**src/rtl/des_seq_pkg.sv**
```systemverilog
// des_seq_pkg: shared types, key schedule and rotate helpers
// for the DES round sequencer.
package des_seq_pkg;

  localparam int DES_ROUNDS = 16;
  localparam int RND_W = $clog2(DES_ROUNDS) + 1;
  localparam int IDX_W = $clog2(DES_ROUNDS);

  typedef logic [27:0] half_t;
  typedef logic [31:0] word_t;

  typedef enum logic [2:0] {
    S_IDLE,
    S_ROT,
    S_START,
    S_WAIT,
    S_OUT
  } state_e;

  // entry k-1 holds the left shift of round k
  localparam logic [1:0] SHIFT_SCHEDULE [DES_ROUNDS] = '{
    2'd1, 2'd1, 2'd2, 2'd2,
    2'd2, 2'd2, 2'd2, 2'd2,
    2'd1, 2'd2, 2'd2, 2'd2,
    2'd2, 2'd2, 2'd2, 2'd1
  };

  function automatic logic [1:0] shift_of(
    input logic [RND_W-1:0] rnd
  );
    logic [IDX_W-1:0] idx;
    idx = IDX_W'(rnd - 1'b1);
    return SHIFT_SCHEDULE[idx];
  endfunction

  function automatic half_t rot28_l(
    input half_t x,
    input logic [1:0] n
  );
    half_t y;
    unique case (n)
      2'd1:    y = {x[26:0], x[27]};
      2'd2:    y = {x[25:0], x[27:26]};
      2'd3:    y = {x[24:0], x[27:25]};
      default: y = x;
    endcase
    return y;
  endfunction

  function automatic half_t rot28_r(
    input half_t x,
    input logic [1:0] n
  );
    half_t y;
    unique case (n)
      2'd1:    y = {x[0], x[27:1]};
      2'd2:    y = {x[1:0], x[27:2]};
      2'd3:    y = {x[2:0], x[27:3]};
      default: y = x;
    endcase
    return y;
  endfunction

endpackage

```
**src/rtl/des_keyhalf_rotator.sv**
```systemverilog
// des_keyhalf_rotator: combinational rotate of both key halves.
// c_i/d_i in, amt_i (0..3), dir_i (0 left, 1 right), c_o/d_o out.
module des_keyhalf_rotator
  import des_seq_pkg::*;
(
  input  logic [27:0] c_i,
  input  logic [27:0] d_i,
  input  logic [1:0]  amt_i,
  input  logic        dir_i,
  output logic [27:0] c_o,
  output logic [27:0] d_o
);

  always_comb begin
    if (dir_i) begin
      c_o = rot28_r(c_i, amt_i);
      d_o = rot28_r(d_i, amt_i);
    end else begin
      c_o = rot28_l(c_i, amt_i);
      d_o = rot28_l(d_i, amt_i);
    end
  end

endmodule

```
**src/rtl/des_round_sequencer.sv**
```systemverilog
// des_round_sequencer: runs one round core over all DES rounds.
// in_*: block source, out_*: result sink, core_*: ap_ctrl_hs core.
module des_round_sequencer
  import des_seq_pkg::*;
#(
  parameter int NUM_ROUNDS     = DES_ROUNDS,
  parameter int TIMEOUT_CYCLES = 64
) (
  input  logic        ap_clk,
  input  logic        ap_rst_n,
  input  logic        in_valid,
  output logic        in_ready,
  input  logic        in_mode,
  input  logic [27:0] in_c,
  input  logic [27:0] in_d,
  input  logic [31:0] in_l,
  input  logic [31:0] in_r,
  output logic        out_valid,
  input  logic        out_ready,
  output logic [63:0] out_data,
  output logic        err,
  output logic        core_start,
  input  logic        core_ready,
  input  logic        core_done,
  input  logic        core_idle,
  output logic [27:0] core_c,
  output logic [27:0] core_d,
  output logic [31:0] core_l,
  output logic [31:0] core_r,
  input  logic [63:0] core_return
);

  localparam int TMO_W = $clog2(TIMEOUT_CYCLES) + 1;
  localparam logic [TMO_W-1:0] TMO_LAST =
    TMO_W'(TIMEOUT_CYCLES - 1);
  localparam logic [RND_W-1:0] RND_LAST =
    RND_W'(NUM_ROUNDS);
  localparam logic [RND_W-1:0] RND_MIRROR =
    RND_W'(NUM_ROUNDS + 2);

  state_e           state_q, state_d;
  logic [RND_W-1:0] rnd_q, rnd_d;
  logic [TMO_W-1:0] tmo_q, tmo_d;
  half_t            c_q, c_d;
  half_t            d_q, d_d;
  word_t            l_q, l_d;
  word_t            r_q, r_d;
  logic             mode_q, mode_d;
  logic             err_q, err_d;

  logic             rnd_done;
  logic [1:0]       rot_amt;
  logic             rot_dir;
  half_t            rot_c, rot_d;

  // decrypt walks the schedule backwards, one round behind
  always_comb begin
    rot_dir = mode_q;
    rot_amt = shift_of(rnd_q);
    if (mode_q) begin
      if (rnd_q == RND_W'(1)) begin
        rot_amt = 2'd0;
      end else begin
        rot_amt = shift_of(RND_MIRROR - rnd_q);
      end
    end
  end

  des_keyhalf_rotator u_rot (
    .c_i   (c_q),
    .d_i   (d_q),
    .amt_i (rot_amt),
    .dir_i (rot_dir),
    .c_o   (rot_c),
    .d_o   (rot_d)
  );

  // after a timeout the core may still be busy; wait for idle
  assign in_ready = ap_rst_n
                  && (state_q == S_IDLE)
                  && (!err_q || core_idle);

  assign core_start = (state_q == S_START);
  assign out_valid  = (state_q == S_OUT);
  assign out_data   = out_valid ? {r_q, l_q} : '0;
  assign err        = err_q;
  assign core_c     = c_q;
  assign core_d     = d_q;
  assign core_l     = l_q;
  assign core_r     = r_q;

  always_comb begin
    state_d  = state_q;
    rnd_d    = rnd_q;
    tmo_d    = tmo_q;
    c_d      = c_q;
    d_d      = d_q;
    l_d      = l_q;
    r_d      = r_q;
    mode_d   = mode_q;
    err_d    = err_q;
    rnd_done = 1'b0;
    unique case (state_q)
      S_IDLE: begin
        if (in_valid && in_ready) begin
          c_d     = in_c;
          d_d     = in_d;
          l_d     = in_l;
          r_d     = in_r;
          mode_d  = in_mode;
          rnd_d   = RND_W'(1);
          err_d   = 1'b0;
          state_d = S_ROT;
        end
      end
      S_ROT: begin
        c_d     = rot_c;
        d_d     = rot_d;
        tmo_d   = '0;
        state_d = S_START;
      end
      S_START: begin
        tmo_d = tmo_q + 1'b1;
        if (core_ready && core_done) begin
          rnd_done = 1'b1;
        end else if (tmo_q == TMO_LAST) begin
          err_d   = 1'b1;
          state_d = S_IDLE;
        end else if (core_ready) begin
          state_d = S_WAIT;
        end
      end
      S_WAIT: begin
        tmo_d = tmo_q + 1'b1;
        if (core_done) begin
          rnd_done = 1'b1;
        end else if (tmo_q == TMO_LAST) begin
          err_d   = 1'b1;
          state_d = S_IDLE;
        end
      end
      S_OUT: begin
        if (out_ready) begin
          state_d = S_IDLE;
        end
      end
      default: state_d = S_IDLE;
    endcase
    // a finished round beats a same-cycle timeout
    if (rnd_done) begin
      l_d = core_return[63:32];
      r_d = core_return[31:0];
      if (rnd_q == RND_LAST) begin
        state_d = S_OUT;
      end else begin
        rnd_d   = rnd_q + 1'b1;
        state_d = S_ROT;
      end
    end
  end

  always_ff @(posedge ap_clk or negedge ap_rst_n) begin
    if (!ap_rst_n) begin
      state_q <= S_IDLE;
      rnd_q   <= '0;
      tmo_q   <= '0;
      c_q     <= '0;
      d_q     <= '0;
      l_q     <= '0;
      r_q     <= '0;
      mode_q  <= 1'b0;
      err_q   <= 1'b0;
    end else begin
      state_q <= state_d;
      rnd_q   <= rnd_d;
      tmo_q   <= tmo_d;
      c_q     <= c_d;
      d_q     <= d_d;
      l_q     <= l_d;
      r_q     <= r_d;
      mode_q  <= mode_d;
      err_q   <= err_d;
    end
  end

endmodule
```
**config.mk**
```make
export PLATFORM = asap7
export DESIGN_NAME = des_round_sequencer
export DESIGN_NICKNAME = d
export VERILOG_FILES = /design/src/rtl/des_seq_pkg.sv /design/src/rtl/des_keyhalf_rotator.sv /design/src/rtl/des_round_sequencer.sv
export SDC_FILE = /design/constraint.sdc
export NUM_CORES = 1
export LEC_CHECK = 0
export ABC_AREA = 1
export BUFFER_PORTS_ARGS = -buffer_cell BUFx2_ASAP7_75t_R
export CAP_MARGIN = 20
export CORE_AREA = 1 1 20.2 20.4
export CORNER = TC
export DETAILED_ROUTE_END_ITERATION = 16
export DIE_AREA = 0 0 21.2 21.4
export GPL_TIMING_DRIVEN = 0
export PLACE_DENSITY = 0.71
export SYNTH_ARGS = -nofsm -noshare
export SYNTH_HDL_FRONTEND = slang
export SYNTH_SLANG_ARGS = --single-unit
```
**constraint.sdc**
```tcl
# times in ps, capacitances in fF
create_clock -name ap_clk -period 600 [get_ports ap_clk]
set_clock_uncertainty 10 [all_clocks]
set_input_delay 90 -clock ap_clk [delete_from_list [all_inputs] [get_ports ap_clk]]
set_output_delay 90 -clock ap_clk [all_outputs]
set_load 2 [all_outputs]
```
Word level (Yosys, flattened, before mapping)
Memories as Yosys holds them, arrays and structs flattened.
Cells that the tools add are included.
{"block": "classes", "n_addsub": 5, "magnitude_cmp": 2, "n_eq_ne": 20, "mux": 46, "n_bitwise": 2, "n_reduce_logical": 18}
{"cell": "one-hot mux 28 bit (3 select lines)", "count": 4}
{"cell": "2-to-1 mux 32 bit", "count": 6}
{"cell": "2-to-1 mux 28 bit", "count": 4}
{"cell": "one-hot mux 28 bit (2 select lines)", "count": 2}
{"cell": "2-to-1 mux 64 bit", "count": 1}
{"cell": "2-to-1 mux 3 bit", "count": 9}
{"cell": "2-to-1 mux 5 bit", "count": 4}
{"cell": "one-hot mux 3 bit (5 select lines)", "count": 1}
{"cell": "one-hot mux 7 bit (2 select lines)", "count": 1}
{"cell": "2-to-1 mux 2 bit", "count": 6}
{"cell": "greater-or-equal comparator 5 bit (second input constant)", "count": 2}
{"cell": "NOT 4 -> 5 bit", "count": 2}
{"cell": "inequality test 3 bit (second input constant)", "count": 3}
{"cell": "inequality test 4 x 1 -> 1 bit (second input constant)", "count": 2}
{"cell": "nonzero test 2 bit", "count": 4}
{"cell": "subtractor 4 x 1 -> 4 bit (second input constant)", "count": 2}
{"cell": "adder 7 x 1 -> 7 bit (second input constant)", "count": 1}
{"cell": "== test 7 x 6 -> 1 bit (second input constant)", "count": 1}
{"cell": "== test 3 x 2 -> 1 bit (second input constant)", "count": 2}
{"cell": "2-to-1 mux 1 bit", "count": 6}
{"cell": "AND reduction 6 bit", "count": 1}
{"cell": "adder 5 x 1 -> 5 bit (second input constant)", "count": 1}
{"cell": "== test 5 x 1 -> 1 bit (second input constant)", "count": 1}
{"cell": "== test 5 bit (second input constant)", "count": 1}
{"cell": "20 further kinds", "count": 26}
{"block": "totals", "ff_bits": 137, "romBits": 64, "inputBits": 192, "elab_cells": 104, "mem_count": 2}
{"name": "(name not given)", "depth": 16, "width": 2, "read_ports": 1, "rd_ports_with_merged_regs": 0, "write_ports": 0, "line": "des_seq_pkg.sv:33", "text": "return SHIFT_SCHEDULE[idx];"}
{"name": "(name not given)", "depth": 16, "width": 2, "read_ports": 1, "rd_ports_with_merged_regs": 0, "write_ports": 0, "line": "des_seq_pkg.sv:33"}

Depth between registers and ports, before layout
Gate-level depths: netlist of the first run.
{"block": "logic_depth", "word_depth": 12, "ltp_mapped": 10, "mapped_depth_nobuf": 7}

Cells and area by module
Synthesis of the first run repeated with hierarchy kept, for this count alone.
{"block": "unflattened", "hier_cells": 1674, "hier_area_um2": 196.845}
{"mod": "des_round_sequencer", "instances": 1, "cells_each": 983, "area_per_inst_um2": 125.796}
{"mod": "des_keyhalf_rotator", "instances": 1, "cells_each": 691, "area_per_inst_um2": 71.048}

Least setup slack after synthesis of the first run
OpenSTA, ideal clock, no wires.
{"block": "synth_path", "kind": "register to output", "startpoint": "register state_q[1]", "endpoint": "output port out_data[10]", "arrival_ps": 208.2, "path_slack_ps": 291.8, "stages_incl_launch_ff": 6, "path_cell_list": "DFFASRHQNx1 NAND2x2 NOR2x1 BUFx2 BUFx2 AND2x2"}
{"block": "synth_via", "elab_chain_len": 2}
{"item": "from (decl)", "line": "des_round_sequencer.sv:41", "text": "state_e state_q, state_d;"}
{"item": "from (signal assigned)", "line": "des_round_sequencer.sv:174", "text": "state_q <= state_d;"}
{"item": "== test 3 bit", "line": "des_round_sequencer.sv:84", "text": "assign out_valid = (state_q == S_OUT);"}
{"item": "2-to-1 mux 64 bit", "line": "des_round_sequencer.sv:85", "text": "assign out_data = out_valid ? {r_q, l_q} : '0;"}
{"item": "to (decl)", "line": "des_round_sequencer.sv:20", "text": "output logic [63:0] out_data,"}
Every way passes these cells.

Worst setup path after layout of the first run
{"block": "layout_path", "startpoint": "register state_q[1]", "endpoint": "output port out_data[35]"}
The elaborated chain is that of the path after synthesis.

==> flow_summary.ini, run 1 <==
[run_status]
status = finished clean

[setup_path]
startpoint_type = flip-flop
critical_path_class = reg2out
path_max_fanout = 10
reg2reg_from = state_q[1]
startpoint = state_q[1]
worst_ep_arrival_time_ps = 359
crit_path_end = out_data[35]
reg2reg_to = core_c[0]
crit_path_frequent_cell = BUFx2
crit_path_top_delay_cell = DFFASRHQNx1
required_ps = 500
path_cells = NAND2x2 -> NOR2x1 -> BUFx2 -> BUFx2 -> AND2x2 -> BUFx2
reg2reg_depth = 9
critPathCaptureType = output port
slowest_delay_ps = 81
rrSetupSlack_ps = 268

[global_routing]
top_usage_layer = M2
grt_util_m4_pct = 6.09
grt_usage_pct = 12.1
grt_pass1_wl_um = 7030
grt_remaining_overflow = 0
m3_usage_pct = 23.6
grt_pass1_vias = 13339
grt_max_degree = 57
groute.layer.m2.usage_pct = 25.7

[floorplanning]
io_pins = 380
die_h_um = 21.4
die_area_um2 = 454
die_x_um = 21.2
start_util_pct = 44.2
row_count = 71
core_area_um2 = 367

[placed_design]
globalplace.congestion = 0.626
io_buffers = 379
hpwl_um = 3690
place_ws_ps = 150

[sta]
whs_ps = 7.57
tightestPinTransition_ps = 112
worst_slack_ps = 141
fin_crit_sh_pct = 76.5
finalHoldViolations = 0
fin_crit_ps = 459
timing.fmax_mhz = 2180
tns_ps = 0
max_slew_margin_pct = 65.1
rsz0062_at_grt = no
setup_viol = 0
slew_violations = 0

[detailed_routing]
vias = 13654
dr.pass1.iters = 4
route.detailed.drc = 0
avgRoutedWirePerCell_um = 2.26
route.antenna.remaining_nets = 0
wirelength_um = 4510
drt_iter0_markers = 126
viasPerCell = 6.83

[power]
clkPwrFrac_pct = 11.1
p_leak_nw = 152
p_switching_mw = 1.38
power_mw = 2.64
internal-power_mw = 1.26
p_seq_share_pct = 19.2
ir_drop_mv = 4.44
power_density_mw_per_mm2 = 12800
combPwrFrac_pct = 69.7
switching_share_pct = 52.2

[cts]
clk_latency_ps = 87
cts_made_buffers = 17
cts_sinks = 137
htree_levels = 4
cts_resized = 0
cts_tree = built
clock-root-buffer = BUFx4
clk_pin_slew_ps = 14
cts_setup_buffers = 0
ctsLongestPathBuffers = 2
postCtsHoldBufs = 0

[cells_and_area]
nFillCells = 2092
n_antenna_cell = 0
area_delta_synth_final_pct = 27.2
final_core_util_pct = 56.3
num-nets-final = 2037
layout_commonest_cell = BUFx2
drive_gt1_share_pct = 35.4
mostFrequentLayoutCells = BUFx2 (448), OAI21x1 (253), AOI21x1 (227)

[synthesis]
synth_warnings = 1
ys_ff_latch = 137
yosysSeqAreaShare_pct = 31.9
avgSynthCellArea_um2 = 0.124
synthCells = 1309
synth_area_um2 = 163
synth.distinct_cells = 28

[flow_run]
maxCapViolCount = 0

[min_path]
hold_path.class = in2async
power groups by stage:
stage | Combinational [mW] | Sequential (mW) | Clock (mW)
global placement | 1.83 | 0.512 | 0
global route | 1.94 | 0.513 | 0.305
CTS | 1.85 | 0.507 | 0.295
finish | 1.84 | 0.507 | 0.293
floorplan | 1.50 | 0.508 | 0
detailed placement | 1.85 | 0.513 | 0
cell usage after synthesis (all sizes together):
master     number  share of area (%)
OAI21         253                 18
OAI22           1              0.090
AND2          125                6.7
AOI211          1               0.11
OR2             1              0.054
NAND3           1              0.099
AO32            3               0.22
NOR2           72                3.9
OA21            1              0.063
TIEHI           1              0.027
NOR3            1              0.099
NAND2         147                8.0
AOI21         227                 16
DFFASRHQN     137                 32
INV           145                3.9
BUF           106                5.4
AO21           72                3.9
OR3             7               0.38
XOR2            1              0.099
AND3            7               0.52
area by class of cell:
cell class / instances / area, µm² / area share [%]
multi-input combinational: 920 / 95.5 / 46.2
timing repair buffer: 381 / 28.5 / 13.8
buffer: 106 / 8.75 / 4.23
clock buffer: 28 / 5.37 / 2.59
inverter: 145 / 6.42 / 3.10
sequential: 137 / 51.9 / 25.1
tie: 137 / 5.99 / 2.90
clock inverter: 3 / 0.219 / 0.106
tap: 142 / 4.14 / 2.00
worst min-delay path by stage:
stage | from | to | slack, ps | depth (start not counted)
after floorplan | tmo_q[4] | tmo_q[4] | 48 | 1
after global placement | tmo_q[4] | tmo_q[4] | 50 | 1
after detailed placement | tmo_q[4] | tmo_q[4] | 51 | 1
after CTS | ap_rst_n | core_c[12] | 6 | 1
after global routing | ap_rst_n | core_c[12] | 4 | 1
final | ap_rst_n | core_c[13] | 8 | 1
critical path, delay by kind of cell, from the launching register on:
family / cells / cell delay (ps)
buffers and inverters: 3 / 104
AND/OR/NAND/NOR: 3 / 83
flip-flops: 1 / 81
state kept, by name, indices dropped and copies added (netlist names):
| register | cells |
|---|---|
| core_c | 28 |
| core_d | 28 |
| core_l | 32 |
| core_r | 32 |
| err | 1 |
| mode_q | 1 |
| rnd_q | 5 |
| state_q | 3 |
| tmo_q | 7 |
stage by stage:
| stage | instances | instance area [µm²] |
|---|---|---|
| 2_1_floorplan | 1445 | 169 |
| 3_3_place_gp | 1966 | 200 |
| 3_5_place_dp | 1968 | 201 |
| 4_1_cts | 1999 | 207 |
| 5_1_grt | 1999 | 207 |
| 6_report | 1999 | 207 |
per-layer routing:
layer	vias up	part of all wire, %	wire, µm
M1	5202	-	-
M2	7321	35	1560
M3	949	47	2130
M4	182	14	622
M5	0	4.3	196
M6	0	0	0
M7	-	0	0
cells by family after synthesis:
kind of cell / after synthesis / synth area share, %
buffers and inverters: 251 / 9.32
AOI/OAI and AO/OA: 558 / 38.8
other: 1 / 0.0269
and+or+nand+nor: 361 / 19.8
DFF: 137 / 31.9
xor gates and xnor gates: 1 / 0.0986
(Power assumes the default switching activity.)
==> run 2: changes to the inputs <==
==> constraint.sdc (replaced) <==
# times in ps, capacitances in fF
create_clock -name ap_clk -period 480 [get_ports ap_clk]
set_clock_uncertainty 10 [all_clocks]
set_input_delay 72 -clock ap_clk [delete_from_list [all_inputs] [get_ports ap_clk]]
set_output_delay 72 -clock ap_clk [all_outputs]
set_load 2 [all_outputs]
==> run 2 against run 1 <==
Net effect: sequential cell count stayed put; final cell count up 3.4%; sequential share of layout area is 0.58 points lower; worst hold slack got worse by 2.1 ps; routed wire length grew 1.0%; clock-buffer cell count stayed put; largest cell class unchanged; global-route usage up 0.17 points.
==> flow_summary.ini, run 2 (same netlist as run 1, synthesis figures left out) <==
[global_routing]
grt_pass1_vias = 13686
grt_max_degree = 57
grt_remaining_overflow = 0
grt_usage_pct = 12.3
grt_pass1_wl_um = 7180

[cells_and_area]
mostFrequentLayoutCells = BUFx2 (515), OAI21x1 (253), AOI21x1 (227)
layout_commonest_cell = BUFx2
instances_no_fill = 2066
register_area_um2 = 51.9
drive_gt1_share_pct = 37.7
nFillCells = 2040
multi_input_area_um2 = 95.5
area_delta_synth_final_pct = 30.2
num-nets-final = 2104
n_antenna_cell = 0
final_core_util_pct = 57.6

[detailed_routing]
vias = 14019
avgRoutedWirePerCell_um = 2.20
route.antenna.remaining_nets = 0
route.detailed.drc = 0
wl_m3_um = 2160
wl_m2_um = 1600
dr.pass1.iters = 4
wl_m4_um = 599
wirelength_um = 4560
viasPerCell = 6.79
drt_iter0_markers = 121

[power]
power_density_mw_per_mm2 = 15600
p_leak_nw = 156
internal-power_mw = 1.58
clkPwrFrac_pct = 11.1
ir_drop_mv = 5.53
p_switching_mw = 1.73
combPwrFrac_pct = 69.8
p_seq_share_pct = 19.1
switching_share_pct = 52.2

[cts]
cts_made_buffers = 17
clock-root-buffer = BUFx4
cts_setup_buffers = 0
clk_latency_ps = 87
cts_tree = built
htree_levels = 4
clk_pin_slew_ps = 14
ctsLongestPathBuffers = 2
cts_sinks = 137

[placed_design]
globalplace.congestion = 0.626
hpwl_um = 3690
io_buffers = 379
placed_cells = 1968

[floorplanning]
core_area_um2 = 367
die_area_um2 = 454
io_pins = 380
row_count = 71
die_h_um = 21.4
start_util_pct = 44.2
die_x_um = 21.2

[sta]
setup_viol = 0
timing.fmax_mhz = 2270
rsz0062_at_grt = no
max_slew_margin_pct = 65.0
finalHoldViolations = 0
slew_violations = 0
tns_ps = 0
fin_crit_ps = 441
tightestPinTransition_ps = 112
fin_crit_sh_pct = 91.8

[setup_path]
startpoint_type = flip-flop
worst_ep_arrival_time_ps = 359
required_ps = 398
critPathCaptureType = output port
critical_path_class = reg2out
path_max_fanout = 10

[run_status]
status = finished clean

[flow_run]
maxCapViolCount = 0

[min_path]
hold_path.class = in2async
-- run 2: cell count changes in the layout (fill, tap and decap cells not counted) --
cell / change
BUFx2: +67
-- run 2: power by group through the flow --
stage | sequential [mW] | combinational, mW | clock [mW]
after floorplan | 0.635 | 1.87 | 0
after global placement | 0.640 | 2.28 | 0
after detailed placement | 0.641 | 2.31 | 0
after CTS | 0.634 | 2.32 | 0.369
after global routing | 0.641 | 2.43 | 0.381
final | 0.633 | 2.31 | 0.366
-- run 2: through the flow --
stage          power [mW]  setup WS (ps)  hold WS, ps  instance area [µm²]
2_1_floorplan        2.51            184         40.8                  169
3_3_place_gp         2.92           -160         49.6                  200
3_5_place_dp         2.95           48.0         51.0                  201
4_1_cts              3.32           30.7         3.70                  212
5_1_grt              3.46           20.8         1.62                  212
6_report             3.31           39.1         5.43                  212
-- run 2: timing repair --
item,4_1_cts,5_1_grt
hold buffers,67,0
resized for setup,0,0
endpoints found under the hold margin,101,0
setup endpoints to repair,0,0
-- run 2: critical path: stages, from the launching register on --
cell and delay [ps]:
DFFASRHQNx1 81, NAND2x2 32, NOR2x1 23, BUFx2 38
BUFx2 42, AND2x2 27, BUFx2 21
-- run 2: final cells by class --
class / instances / area share (%)
clock buffers: 28 / 2.53
multi-input cells: 920 / 45.1
repair buffers: 448 / 15.8
plain buffers: 106 / 4.13
flip-flops and latches: 137 / 24.5
tie cells: 137 / 2.83
well taps: 142 / 1.96
clock inverters: 3 / 0.103
inverters: 145 / 3.03
-- run 2: path summary, 6_finish.rpt --
| check | startpoint | slack, ps | endpoint | cells past startpoint |
|---|---|---|---|---|
| hold reg to reg | tmo_q[4] | 50 | tmo_q[4] | 1 |
| max in group asynchronous | ap_rst_n | 341 | core_r[6] | 3 |
| hold / removal | ap_rst_n | 5 | core_c[13] | 2 |
| min in group ap_clk | in_l[8] | 10 | core_l[8] | 4 |
| setup / recovery | state_q[1] | 39 | out_data[9] | 6 |
| setup reg to reg | state_q[1] | 148 | core_c[0] | 9 |
-- run 2: per-layer routing --
layer	up-vias	track usage [%]	share of wire [%]
M3	989	24.2	47
M1	5336	-	-
M4	175	5.52	13
M7	-	0	0
M5	0	3.98	4.1
M2	7519	26.6	35
M6	0	0	0
==> run 3: changes to the inputs <==
--- a/config.mk
+++ b/config.mk
@@ -5,15 +5,14 @@
 export SDC_FILE = /design/constraint.sdc
 export NUM_CORES = 1
 export LEC_CHECK = 0
-export ABC_AREA = 1
 export BUFFER_PORTS_ARGS = -buffer_cell BUFx2_ASAP7_75t_R
 export CAP_MARGIN = 20
-export CORE_AREA = 1 1 20.2 20.4
+export CORE_AREA = 1 1 19 19.2
 export CORNER = TC
 export DETAILED_ROUTE_END_ITERATION = 16
-export DIE_AREA = 0 0 21.2 21.4
+export DIE_AREA = 0 0 20 20.2
 export GPL_TIMING_DRIVEN = 0
-export PLACE_DENSITY = 0.71
+export PLACE_DENSITY = 0.73
 export SYNTH_ARGS = -nofsm -noshare
 export SYNTH_HDL_FRONTEND = slang
 export SYNTH_SLANG_ARGS = --single-unit
==> run 3 against run 2 <==
Net effect: synthesized cell count fell by 11%; area after synthesis down 11%; largest power group unchanged; global-route usage is 1.6 points higher; routed wire length is 4.9% higher; worst hold slack got worse by 3.4 ps; combinational power shrank 17%; core utilization rose by 0.78 points; clock-buffer cell count decreased by 8; sequential cell count unchanged; register-to-register slack worse by 50 ps; critical path type unchanged.
==> flow_summary.ini, run 3 <==
[sta]
finalHoldViolations = 0
fin_crit_ps = 464
fin_crit_sh_pct = 96.6
rsz0062_at_grt = no
timing.fmax_mhz = 2160
slew_violations = 0
tightestPinTransition_ps = 98.8
worst_slack_ps = 16.4
setup_viol = 0
max_slew_margin_pct = 69.1

[placed_design]
place_ws_ps = -44.7
placed_cell_area_um2 = 183
hpwl_um = 3770
globalplace.congestion = 0.661
io_buffers = 378

[detailed_routing]
avgRoutedWirePerCell_um = 2.56
vias = 14011
viasPerCell = 7.51
wl_m4_um = 716
route.antenna.remaining_nets = 0
drt_iter0_markers = 389
route.detailed.drc = 0
wirelength_um = 4780
wl_m2_um = 1580
wl_m3_um = 2140
dr.pass1.iters = 4

[global_routing]
grt_pass1_vias = 12668
grt_usage_pct = 13.9
grt_remaining_overflow = 0
grt_pass1_wl_um = 7000
grt_max_degree = 40

[cells_and_area]
n_antenna_cell = 0
num-nets-final = 1912
postLayoutCellArea_um2 = 189
area_delta_synth_final_pct = 31.4
nFillCells = 1820
mostFrequentLayoutCells = BUFx2 (485), AO21x1 (210), INVx1 (137), DFFASRHQNx1 (137), TIEHIx1 (137)
layout_commonest_cell = BUFx2
drive_gt1_share_pct = 39.4

[cts]
cts_tree = built
cts_made_buffers = 17
cts_sinks = 137
cts_setup_buffers = 0
clock-root-buffer = BUFx4
clk_pin_slew_ps = 16
ctsLongestPathBuffers = 2
clk_latency_ps = 86
htree_levels = 4

[floorplanning]
core_area_um2 = 324
die_h_um = 20.2
io_pins = 380
die_x_um = 20
die_area_um2 = 404
start_util_pct = 44.4
row_count = 67

[setup_path]
path_buf_inv = 5
path_depth = 8
startpoint_type = flip-flop
reg2reg_from = rnd_q[0]
slowest_delay_ps = 56
startpoint = state_q[0]
crit_family = buffers and inverters
critPathCaptureType = output port
reg2reg_to = core_d[4]
rrSetupSlack_ps = 99
worst_ep_arrival_time_ps = 382
crit_path_top_delay_cell = DFFASRHQNx1
crit_path_frequent_cell = BUFx2
required_ps = 398
path_max_fanout = 10
crit_path_end = out_data[53]
reg2reg_depth = 8
path_cells = BUFx3 -> NAND2x1 -> OR2x2 -> BUFx2 -> BUFx2 -> BUFx3 -> NOR2x1 -> BUFx2
critical_path_class = reg2out

[synthesis]
synth.most_common_cell = AO21x1
synth_warnings = 1
avgSynthCellArea_um2 = 0.124
synth_area_um2 = 144
synthCells = 1161
async_flop_share_pct = 100
synthTopCellsByCount = AO21x1 (210), DFFASRHQNx1 (137), INVx1 (137)
yosysSeqAreaShare_pct = 36.0
ys.flop_type = DFFASRHQNx1
yosysTopAreaCell = DFFASRHQNx1
synth_area_leaders = DFFASRHQNx1 (36%), AO21x1 (13%), NOR2x1 (8.0%)
synth_top_area_share_pct = 36.0
synth.distinct_cells = 30
ys_ff_latch = 137

[power]
p_leak_nw = 141
combPwrFrac_pct = 63.2
clkPwrFrac_pct = 10.9
power_mw = 3.04
p_seq_share_pct = 25.9
switching_share_pct = 46.0
power_density_mw_per_mm2 = 16100
ir_drop_mv = 5.81
p_switching_mw = 1.40
internal-power_mw = 1.64

[run_status]
status = finished clean

[flow_run]
maxCapViolCount = 0

[min_path]
hold_path.class = in2async
[run 3: cell types whose count changed after synthesis, sizes merged, moves of 38 or more]
cell,before,now
NOR2,72,132
OAI21,253,22
NAND2,147,12
AOI21,227,36
OR3,7,52
OA21,1,54
AND3,7,115
AO21,72,210
OA211,0,38
AND2,125,10
[run 3: how the worst min path moves through the flow]
stage,end,cells after the start,start
detailed placement,tmo_q[2],1,tmo_q[2]
global placement,tmo_q[2],1,tmo_q[2]
global route,core_r[6],2,ap_rst_n
CTS,core_c[19],3,in_c[19]
floorplan,core_c[0],0,ap_rst_n
finish,core_r[6],2,ap_rst_n
[run 3: per-layer routing]
layer	track usage, %	share of wire [%]	up-vias
M4	5.71	15	288
M2	30.8	33	7288
M7	0	0	-
M1	-	-	4985
M6	0	0.19	2
M5	5.98	6.8	8
M3	26.1	45	1440
[run 3: worst reg2reg max path, stage delays in order (launching register included)]
cell	delay [ps]
DFFASRHQNx1	81
AND2x2	36
AO21x1	39
BUFx2	44
BUFx2	45
AND3x1	31
OR3x1	30
AO21x1	26
AOI22x1	18
[run 3: cell families (layout without fill, tap and decap cells)]
kind of cell | count (synthesis) | after routing | share of synthesized area [%]
other | 1 | 137 | 0.0303
buffers and inverters | 247 | 682 | 10.4
AOI/OAI and AO/OA | 446 | 446 | 33.4
DFF | 137 | 137 | 36.0
and+or+nand+nor | 330 | 330 | 20.2
[run 3: through the flow]
step	hold WS, ps	cells	setup TNS (ps)	utilization, %
final	1.99	1866	0	58.4
after global routing	1.94	1866	0	58.4
after CTS	0.266	1860	0	58.2
after detailed placement	51.0	1812	-2412	56.3
after global placement	49.6	1809	-23672	56.0
after floorplan	40.8	1297	0	-
[run 3: layout make-up]
cell class                 instances  area, µm²  area share (%)
multi-input combinational        776       77.2            40.8
sequential                       137       51.9            27.4
timing repair buffer             404       30.3            16.0
buffer                           108       8.89            4.70
inverter                         139       6.12            3.23
tie                              137       5.99            3.16
tap                              134       3.91            2.06
clock buffer                      20       3.85            2.03
clock inverter                    11       1.09           0.578
[run 3: timing repair]
item / in CTS / in global routing
endpoints found under the hold margin: 45 / 5
gates resized for setup: 0 / 5
hold buffers: 17 / 6
endpoints found under the setup margin: 0 / 21
[run 3: power groups by stage]
| stage | Sequential [mW] | Combinational, mW | Clock [mW] |
|---|---|---|---|
| 4_1_cts | 0.784 | 1.90 | 0.332 |
| 5_1_grt | 0.798 | 1.99 | 0.342 |
| 6_report | 0.789 | 1.92 | 0.331 |
| 3_5_place_dp | 0.788 | 1.90 | 0 |
| 2_1_floorplan | 0.741 | 1.49 | 0 |
| 3_3_place_gp | 0.792 | 1.88 | 0 |
